`src/rtl/tdc_stream_framer.sv`:
```
// TDC record framer: wraps each tlast-delimited byte record as SYNC, TYPE, SEQ,
// payload (zero-padded or truncated to PAYLOAD_BYTES) and a zero-sum checksum.
//
// state    | meaning
// IDLE     | waiting for the first byte of a record
// HDR_SYNC | emit sync byte (only if the output register was busy at record start)
// HDR_TYPE | emit message type
// HDR_SEQ  | emit sequence number
// PAYLOAD  | pass record bytes through into the frame
// PAD      | zero-fill after an early tlast
// CHK      | emit checksum with tlast
// DISCARD  | drop the tail of an overlong record
module tdc_stream_framer #(
   parameter int unsigned PAYLOAD_BYTES = 12,
   parameter logic [7:0]  SYNC_BYTE     = 8'hA5,
   parameter logic [7:0]  MSG_TYPE      = 8'h01
) (
   input  logic       i_clk,
   input  logic       i_rst,
   input  logic [7:0] i_s_axis_tdata,
   input  logic       i_s_axis_tvalid,
   output logic       o_s_axis_tready,
   input  logic       i_s_axis_tlast,
   output logic [7:0] o_m_axis_tdata,
   output logic       o_m_axis_tvalid,
   input  logic       i_m_axis_tready,
   output logic       o_m_axis_tlast,
   output logic [7:0] o_err_count,
   output logic [7:0] o_seq
);

   typedef enum logic [2:0] {
      S_IDLE, S_HDR_SYNC, S_HDR_TYPE, S_HDR_SEQ, S_PAYLOAD, S_PAD, S_CHK, S_DISCARD
   } state_t;

   localparam logic [7:0] LAST_IDX = 8'(PAYLOAD_BYTES - 1);

   state_t     state, state_nxt;
   logic [7:0] sum, sum_nxt;
   logic [7:0] idx, idx_nxt;
   logic [7:0] seq, seq_nxt;
   logic [7:0] err_cnt, err_nxt, err_inc;
   logic       late, late_nxt;
   logic       out_valid, out_last;
   logic [7:0] out_data;
   logic       can_load, load, load_last, s_ready;
   logic [7:0] load_data;

   assign can_load = !out_valid || i_m_axis_tready;
   assign err_inc  = (err_cnt == 8'hFF) ? err_cnt : err_cnt + 8'd1;

   always_comb begin
      state_nxt = state;
      sum_nxt   = sum;
      idx_nxt   = idx;
      seq_nxt   = seq;
      err_nxt   = err_cnt;
      late_nxt  = late;
      load      = 1'b0;
      load_data = 8'h00;
      load_last = 1'b0;
      s_ready   = 1'b0;
      case (state)
         S_IDLE: begin
            if (i_s_axis_tvalid) begin
               sum_nxt  = 8'h00;
               idx_nxt  = 8'h00;
               late_nxt = 1'b0;
               // Emit sync straight away when possible so the header follows tvalid by one cycle
               if (can_load) begin
                  load      = 1'b1;
                  load_data = SYNC_BYTE;
                  state_nxt = S_HDR_TYPE;
               end else begin
                  state_nxt = S_HDR_SYNC;
               end
            end
         end
         S_HDR_SYNC: begin
            if (can_load) begin
               load      = 1'b1;
               load_data = SYNC_BYTE;
               state_nxt = S_HDR_TYPE;
            end
         end
         S_HDR_TYPE: begin
            if (can_load) begin
               load      = 1'b1;
               load_data = MSG_TYPE;
               sum_nxt   = sum + MSG_TYPE;
               state_nxt = S_HDR_SEQ;
            end
         end
         S_HDR_SEQ: begin
            if (can_load) begin
               load      = 1'b1;
               load_data = seq;
               sum_nxt   = sum + seq;
               state_nxt = S_PAYLOAD;
            end
         end
         S_PAYLOAD: begin
            s_ready = can_load;
            if (i_s_axis_tvalid && can_load) begin
               load      = 1'b1;
               load_data = i_s_axis_tdata;
               sum_nxt   = sum + i_s_axis_tdata;
               idx_nxt   = idx + 8'd1;
               if (idx == LAST_IDX) begin
                  state_nxt = S_CHK;
                  late_nxt  = !i_s_axis_tlast;
               end else if (i_s_axis_tlast) begin
                  state_nxt = S_PAD;
                  err_nxt   = err_inc;
               end
            end
         end
         S_PAD: begin
            if (can_load) begin
               load    = 1'b1;
               idx_nxt = idx + 8'd1;
               if (idx == LAST_IDX) state_nxt = S_CHK;
            end
         end
         S_CHK: begin
            if (can_load) begin
               load      = 1'b1;
               load_data = 8'h00 - sum;
               load_last = 1'b1;
               seq_nxt   = seq + 8'd1;
               if (late) begin
                  state_nxt = S_DISCARD;
                  err_nxt   = err_inc;
               end else begin
                  state_nxt = S_IDLE;
               end
            end
         end
         S_DISCARD: begin
            s_ready = 1'b1;
            if (i_s_axis_tvalid && i_s_axis_tlast) state_nxt = S_IDLE;
         end
         default: state_nxt = S_IDLE;
      endcase
   end

   always_ff @(posedge i_clk or posedge i_rst) begin
      if (i_rst) begin
         state     <= S_IDLE;
         sum       <= 8'h00;
         idx       <= 8'h00;
         seq       <= 8'h00;
         err_cnt   <= 8'h00;
         late      <= 1'b0;
         out_valid <= 1'b0;
         out_data  <= 8'h00;
         out_last  <= 1'b0;
      end else begin
         state   <= state_nxt;
         sum     <= sum_nxt;
         idx     <= idx_nxt;
         seq     <= seq_nxt;
         err_cnt <= err_nxt;
         late    <= late_nxt;
         if (load) begin
            out_valid <= 1'b1;
            out_data  <= load_data;
            out_last  <= load_last;
         end else if (i_m_axis_tready) begin
            out_valid <= 1'b0;
         end
      end
   end

   assign o_s_axis_tready = s_ready;
   assign o_m_axis_tdata  = out_data;
   assign o_m_axis_tvalid = out_valid;
   assign o_m_axis_tlast  = out_last;
   assign o_err_count     = err_cnt;
   assign o_seq           = seq;

endmodule
```
`config.mk`:
```
export PLATFORM = ihp-sg13g2
export DESIGN_NAME = tdc_stream_framer
export DESIGN_NICKNAME = d
export VERILOG_FILES = /design/src/rtl/tdc_stream_framer.sv
export SDC_FILE = /design/constraint.sdc
export NUM_CORES = 1
export LEC_CHECK = 0
export BUFFER_PORTS_ARGS = -buffer_cell sg13g2_buf_2
export CAP_MARGIN = 20
export CORE_ASPECT_RATIO = 0.7
export CORE_MARGIN = 20
export CORE_UTILIZATION = 55
export DETAILED_ROUTE_END_ITERATION = 10
export PLACE_DENSITY = 0.87
export SYNTH_ARGS = -nofsm -noshare
export SYNTH_HDL_FRONTEND = slang
export SYNTH_SLANG_ARGS = --single-unit
```
`constraint.sdc`:
```
create_clock -name i_clk -period 2.05 [get_ports i_clk]
set_input_delay 0.1025 -clock i_clk [delete_from_list [all_inputs] [get_ports i_clk]]
set_output_delay 0.1025 -clock i_clk [all_outputs]
set_load 0.01 [all_outputs]
```
==> results.yml, run 1 <==
finish:
  utilization_pct: 64.8
  multi_input_area_mm2: 0.00256
  layout.cells.non_filler: 398
  nNetsFinal: 411
  areaGrowthSynthToFinish_pct: 10.7
  area.sequential_mm2: 0.00225
  n_fill_cell: 441
  num_antenna_cells: 0
  layout-drive-gt1-share_pct: 12.6
floorplanning:
  die_w_um: 154
  rows: 20
  die_h_um: 120
  initial_core_util_pct: 58.5
  fp.dieArea_mm2: 0.0185
  io_pins: 40
  nWellTaps: 0
  core_mm2: 0.00860
sta:
  hold_viol: 0
  fmax_ghz: 0.512
  drv_slew: 0
  rsz0062_at_grt: "no"
  max_slew_margin_pct: 85.9
  fin_setup_tns_ns: 0
  fin_crit_sh_pct: 95.3
  drv_fanout: 0
  setup_viol: 0
  worst_pin_slew_ns: 0.353
  skew_ns: 0.00572
  layout_min_cycle_time_ns: 1.95
synthesis:
  synth_warnings: 1
  syn-num-nets: 351
  syn_avg_cell_area_um2: 14.9
  netlist_area_mm2: 0.00503
  yosysSeqAreaShare_pct: 44.8
  postSynthCellCount: 338
  synthFlopType: "dfrbpq_1"
  ys_seq_elements: 46
  yosysUniqueCellTypes: 27
setup_path:
  end_kind: "flip-flop"
  start_kind: "flip-flop"
  worstPathArrival_ns: 2.06
  crit_path_frequent_cell: "o21ai_1"
  crit_start: "state[0]"
  timing.critical_path.cells: "nand3b_1 > o21ai_1 > nor3_1 > o21ai_1 > a221oi_1 > buf_2 > nand4_1 > nand3_1 > o21ai_1 > a21o_1 > nand4_1"
  crit_type: "flip-flop to flip-flop"
  slowest_delay_ns: 0.25
  cp.required_ns: 2.15
  reg2reg_from: "state[0]"
  crit_slowest_cell: "dfrbpq_1"
  reg2reg_slack_ns: 0.1
  worstPathMaxFanout: 7
global_routing:
  grt_max_degree: 9
  antenna_found_initial: 0
  grt_usage_pct: 7.56
  grt_pass1_wl_um: 15900
  gr-total-overflow: 0
  grt_pass1_vias: 2580
cts:
  clock-sinks: 46
  clock_latency_ns: 0.24
  cts_buffers: 9
  clockBufferDepth: 2
  cts.htree.levels: 3
  cts_resized: 0
  hold_buffers: 0
  path_clk_slew_ns: 0.05
  cts_root_buf: "buf_4"
  cts_tree: "built"
  cts_setup_buffers: 0
run_status:
  status: "complete, no violations"
flow_run:
  max_cap_viol_count: 0
power_and_ir_drop:
  p_switching_uw: 1120
  clkPwrFrac_pct: 10.7
  seqPwrFrac_pct: 51.3
  power_density_mw_per_mm2: 601
  pwr-share-comb_pct: 37.9
  internal-power_uw: 2230
  netSwitchingFraction_pct: 33.4
  peakVddDrop_uv: 7490
  p_leak_uw: 0.216
worst_hold_path:
  hp-class: "input port to flip-flop"
  min_from: "i_s_axis_tdata[4]"
drt:
  drtIter0Drc: 188
  via_count: 2625
  dr.pass1.iters: 4
  antenna_left: 0
  via_per_inst: 6.60
  drcViolationCount: 0
  wl_per_cell_um: 25.4
  routed_wl_um: 10100
placement:
  port_buffers: 39
  placedCellCount: 386
  dpl.hpwl_um: 7920
  place_congestion: 0.534
## cells by family after synthesis
group,Yosys count,share of synthesized area (%)
AO/OA/AOI/OAI,74,15.0
buffers and inverters,31,4.40
AND/OR/NAND/NOR,156,26.8
multiplexers,1,0.360
XOR/XNOR,30,8.65
flip-flops,46,44.8
## cell usage in the layout (no fill, tap or decap), drive strengths merged
cell     n
xor2     9
buf     70
nand4    9
nand3   19
dfrbpq  46
nor2b   16
and2     8
nand3b   4
a22oi   11
nand2b  13
xnor2   21
o21ai   34
inv     21
or2      2
and4     1
a21o     6
and3     1
a221oi   8
nand2   33
nor3    13
mux2     1
a21oi   15
nor2    32
nor4     5
## cells in the mapped netlist, drive strengths merged, types with 5 or more instances
master / count / share of area (%)
dfrbpq: 46 / 45
nand3: 19 / 3.4
a22oi: 11 / 2.4
inv: 19 / 2.1
a221oi: 8 / 2.3
nand4: 9 / 1.9
a21oi: 15 / 2.7
xnor2: 21 / 6.1
nor4: 5 / 1.1
nand2b: 13 / 2.3
nor2b: 16 / 3.0
xor2: 9 / 2.6
buf: 12 / 2.3
a21o: 6 / 1.5
nor2: 32 / 4.6
and2: 8 / 1.4
o21ai: 34 / 6.1
nor3: 13 / 2.3
nand2: 33 / 4.8
## routing by layer
metal	wire length [um]	vias up	global-route usage, %	part of all wire (%)
Metal5	38	-	0	0.38
Metal4	519	4	0	5.1
Metal3	5020	105	13.5	50
Metal2	4530	1194	17.1	45
Metal1	-	1322	-	-
## worst paths after layout
kind / end / depth (start not counted)
setup / recovery: sum[7] / 11
hold / removal: o_m_axis_tdata[4] / 3
setup reg to reg: sum[7] / 11
hold reg to reg: o_m_axis_tdata[2] / 2
max in group asynchronous: o_seq[3] / 4
min in group asynchronous: o_m_axis_tlast / 2
## worst max-delay path: cells and delay by family, from the launching register on
kind / cells / cell delay [ns]
AO/OA/AOI/OAI: 5 / 0.86
buffers and inverters: 1 / 0.12
flip-flops: 1 / 0.25
AND/OR/NAND/NOR: 5 / 0.61
## power by group through the flow
stage               Sequential [uW]  Combinational (uW)  Clock, uW
global route                   1750                1400        394
global placement               1720                1210          0
floorplan                      1720                 886          0
CTS                            1720                1260        363
detailed placement             1730                1250          0
finish                         1720                1270        360
## registers in the layout (all words and copies together) (netlist names), 3 cells and up
name / flops
sum: 8
o_m_axis_tdata: 8
o_err_count: 8
state: 3
idx: 8
o_seq: 8
## metrics by stage
step	hold WS [ns]	worst slack, ns	power [uW]	area, um^2
after floorplan	0.233	0.465	2600	5030
after global placement	0.274	0.332	2930	5420
after detailed placement	0.279	0.186	2980	5420
after CTS	0.0769	0.166	3340	5560
after global routing	0.0774	0.0316	3530	5570
final	0.0866	0.0965	3350	5570
## layout make-up
cell class | instances | share of cell area, %
multi-input combinational | 261 | 45.9
inverter | 19 | 1.86
timing repair buffer | 61 | 9.24
sequential | 46 | 40.4
clock inverter | 2 | 0.195
clock buffer | 9 | 2.34
Power figures use the tool's default switching activity.
==> inputs of run 2 (changes only) <==
Settings changed: CORE_ASPECT_RATIO 0.7 to unset.
==> results.yml, run 2 (same netlist as run 1, synthesis figures left out) <==
run_status:
  status: "complete, no violations"
floorplanning:
  fp.dieArea_mm2: 0.0184
  rows: 24
  core_mm2: 0.00867
  die_w_um: 136
  nWellTaps: 0
  die_h_um: 136
  initial_core_util_pct: 58.1
  io_pins: 40
finish:
  fin_area_mm2: 0.00560
  areaGrowthSynthToFinish_pct: 11.2
  layout.cells.non_filler: 402
  nNetsFinal: 415
  final_cell_mix: "dfrbpq_1, buf_2, o21ai_1"
  mostFrequentLayoutCell: "dfrbpq_1"
  num_antenna_cells: 0
  layout-drive-gt1-share_pct: 12.2
cts:
  hold_buffers: 0
  path_clk_slew_ns: 0.05
  cts_buffers: 9
  cts.htree.levels: 3
  cts_root_buf: "buf_4"
  clock-sinks: 46
  clockBufferDepth: 2
  cts_tree: "built"
  clock_latency_ns: 0.23
sta:
  max_slew_margin_pct: 86.9
  fmax_ghz: 0.529
  hold_viol: 0
  setup_viol: 0
  layout_min_cycle_time_ns: 1.89
  drv_slew: 0
  hold_ws_ns: 0.107
  worst_pin_slew_ns: 0.328
  fin_setup_tns_ns: 0
  rsz0062_at_grt: "no"
  fin_crit_sh_pct: 92.3
  drv_fanout: 0
  skew_ns: 0.0122
placement:
  port_buffers: 39
  dpl.hpwl_um: 7860
  place_congestion: 0.478
  postPlaceCellArea_mm2: 0.00543
  placedCellCount: 387
setup_path:
  crit_type: "flip-flop to flip-flop"
  reg2reg_from: "state[1]"
  crit_start: "state[1]"
  worstPathArrival_ns: 1.98
  worstPathMaxFanout: 8
  cp.required_ns: 2.14
  end_kind: "flip-flop"
  start_kind: "flip-flop"
global_routing:
  grt_max_degree: 9
  grt_pass1_vias: 2556
  gr-total-overflow: 0
  grt_pass1_wl_um: 15700
  grt_usage_pct: 7.55
  antenna_found_initial: 0
worst_hold_path:
  hp-class: "input port to flip-flop"
  min_from: "i_s_axis_tdata[4]"
power_and_ir_drop:
  post-layout-total-power_uw: 3360
  peakVddDrop_uv: 3350
  p_leak_uw: 0.218
  power_density_mw_per_mm2: 600
drt:
  routed_wl_um: 10000
  drtIter0Drc: 171
  drcViolationCount: 0
  via_count: 2643
  dr.pass1.iters: 4
  wl_per_cell_um: 24.9
  antenna_left: 0
  via_per_inst: 6.57
flow_run:
  max_cap_viol_count: 0
## run 2: layer usage
layer   vias up  global-route usage (%)  routed length, um
Metal3      103                    11.7               4400
Metal4        2                   0.182                626
Metal2     1203                    19.2               4970
Metal1     1335                       -                  -
Metal5        -                       0                 28
## run 2: final cells by class
class	count	area (um^2)
Sequential cell	46	2250
Clock inverter	2	10.9
Timing Repair Buffer	65	543
Clock buffer	9	131
Multi-Input combinational cell	261	2560
Fill cell	447	3060
Inverter	19	103
## run 2: power breakdown
group          total, uW  internal (uW)  switching (uW)
clock network        362            165             197
logic               1280            522             760
registers           1720           1550             164
total               3360           2240            1120
## run 2: stage by stage
stage               utilization (%)  worst slack [ns]
floorplan                         -             0.465
global placement               62.7             0.338
detailed placement             62.7             0.218
CTS                            64.3             0.192
global route                   64.6            0.0199
finish                         64.6             0.158
## run 2: path summary, 6_finish.rpt
| kind | endpoint | slack, ns | cells after the start |
|---|---|---|---|
| max | sum[7] | 0.16 | 10 |
| min | o_m_axis_tdata[4] | 0.11 | 3 |
| max reg2reg | sum[7] | 0.16 | 10 |
| min reg2reg | o_m_axis_tdata[2] | 0.29 | 2 |
| max in group asynchronous | o_seq[4] | 1.36 | 4 |
| min in group asynchronous | state[1] | 0.18 | 2 |
## run 2: what timing repair did
item	4_1_cts	5_1_grt
setup buffers	0	4
gates resized for setup	0	0
setup endpoints to repair	0	1
## run 2: critical path, cell delays in order (launching register included)
cell      delay [ns]
dfrbpq_1        0.26
and2_1          0.21
a22oi_1         0.20
nor2b_1         0.21
nor3_1          0.10
a221oi_1        0.21
nand4_1         0.15
nand3_1         0.10
o21ai_1         0.11
nand4_1         0.07
nand4_1         0.12
==> inputs of run 3 (changes only) <==
Settings changed: CORE_ASPECT_RATIO set to 1.5.
==> results.yml, run 3 (same netlist as run 1, synthesis figures left out) <==
cts:
  path_clk_slew_ns: 0.05
  cts_root_buf: "buf_4"
  cts.htree.levels: 3
  cts_resized: 0
  clock_latency_ns: 0.24
  cts_buffers: 9
  clockBufferDepth: 2
  cts_tree: "built"
  cts_setup_buffers: 0
  hold_buffers: 0
  clock-sinks: 46
drt:
  dr.pass1.iters: 4
  via_per_inst: 6.53
  via_count: 2633
  antenna_left: 0
  routed_wl_um: 10100
  drtIter0Drc: 192
  wl_per_cell_um: 25.0
  drcViolationCount: 0
global_routing:
  grt_pass1_vias: 2483
  gr-total-overflow: 0
  antenna_found_initial: 0
  grt_pass1_wl_um: 15900
  top_usage_layer: "Metal2"
  grt_max_degree: 9
  grtUsagemetal4_pct: 0.342
  use_metal3_pct: 9.88
  grt_usage_pct: 7.73
  use_metal2_pct: 22.6
finish:
  nNetsFinal: 416
  areaGrowthSynthToFinish_pct: 11.4
  utilization_pct: 63.6
  mostFrequentLayoutCell: "dfrbpq_1"
  final_cell_mix: "dfrbpq_1, buf_2, o21ai_1"
  layout-drive-gt1-share_pct: 12.2
  num_antenna_cells: 0
power_and_ir_drop:
  p_leak_uw: 0.229
  power_density_mw_per_mm2: 598
  peakVddDrop_uv: 7710
sta:
  rsz0062_at_grt: "no"
  drv_fanout: 0
  fin_setup_tns_ns: 0
  max_slew_margin_pct: 87.1
  fmax_ghz: 0.537
  setup_viol: 0
  layout_min_cycle_time_ns: 1.86
  worst_pin_slew_ns: 0.324
  drv_slew: 0
  fin_crit_sh_pct: 90.9
  skew_ns: 0.00478
  hold_viol: 0
setup_path:
  reg2reg_slack_ns: 0.19
  reg2regPathDepth: 11
  end_kind: "flip-flop"
  crit_start: "state[2]"
  cp.required_ns: 2.17
  start_kind: "flip-flop"
  worstPathMaxFanout: 7
  worstPathArrival_ns: 1.98
  crit_type: "flip-flop to flip-flop"
  critPathCapture: "sum[7]"
  r2r_end: "sum[7]"
  reg2reg_from: "state[2]"
floorplanning:
  core_mm2: 0.00882
  die_w_um: 118
  fp.dieArea_mm2: 0.0186
  io_pins: 40
  initial_core_util_pct: 57.1
  rows: 30
  die_h_um: 157
  nWellTaps: 0
worst_hold_path:
  hp-class: "input port to flip-flop"
  min_from: "i_s_axis_tdata[5]"
placement:
  place_congestion: 0.491
  dpl.hpwl_um: 8010
  port_buffers: 39
flow_run:
  max_cap_viol_count: 0
run_status:
  status: "complete, no violations"
[run 3: changes by cell type in the layout (fill, tap and decap cells not counted)]
cell / change
buf_1: +1
[run 3: worst min path at each step]
stage                        endpoint  slack [ns]  depth (start not counted)
floorplan                        late        0.23                          2
detailed placement     o_err_count[3]        0.28                          1
global placement    o_m_axis_tdata[0]        0.28                          2
finish              o_m_axis_tdata[5]         0.1                          3
CTS                              late        0.09                          3
global route                     late        0.09                          3
[run 3: power by group]
| group | switching, uW | internal, uW |
|---|---|---|
| registers | 153 | 1550 |
| logic | 765 | 520 |
| clock network | 197 | 164 |
[run 3: area by class of cell]
type / count / area (um^2)
multi-input cells: 261 / 2560
repair buffers: 66 / 550
inverters: 19 / 103
flip-flops and latches: 46 / 2250
clock buffers: 9 / 131
clock inverters: 2 / 10.9
fillers: 451 / 3210
[run 3: critical path, cell delays in order (launching register included)]
cell and delay (ns):
dfrbpq_1 0.24, buf_1 0.14, nand2b_1 0.09, nor3_1 0.18, nor3_1 0.09, o21ai_1 0.22
a221oi_1 0.17, nand4_1 0.08, nand3_1 0.12, o21ai_1 0.17, nand4_1 0.16, nand4_1 0.07
[run 3: per-stage QoR]
step	instances	setup slack, ns	hold WS, ns	total power (uW)	cell area, um^2
CTS	401	0.165	0.0858	3350	5590
detailed placement	390	0.173	0.282	2980	5450
finish	403	0.187	0.0964	3350	5610
floorplan	338	0.465	0.233	2600	5030
global route	403	0.0182	0.0871	3550	5610
global placement	390	0.241	0.279	2950	5450
[run 3: layer usage]
layer	up-vias	routed length [um]
Metal1	1340	-
Metal2	1172	5540
Metal3	119	3720
Metal4	2	789
Metal5	-	8
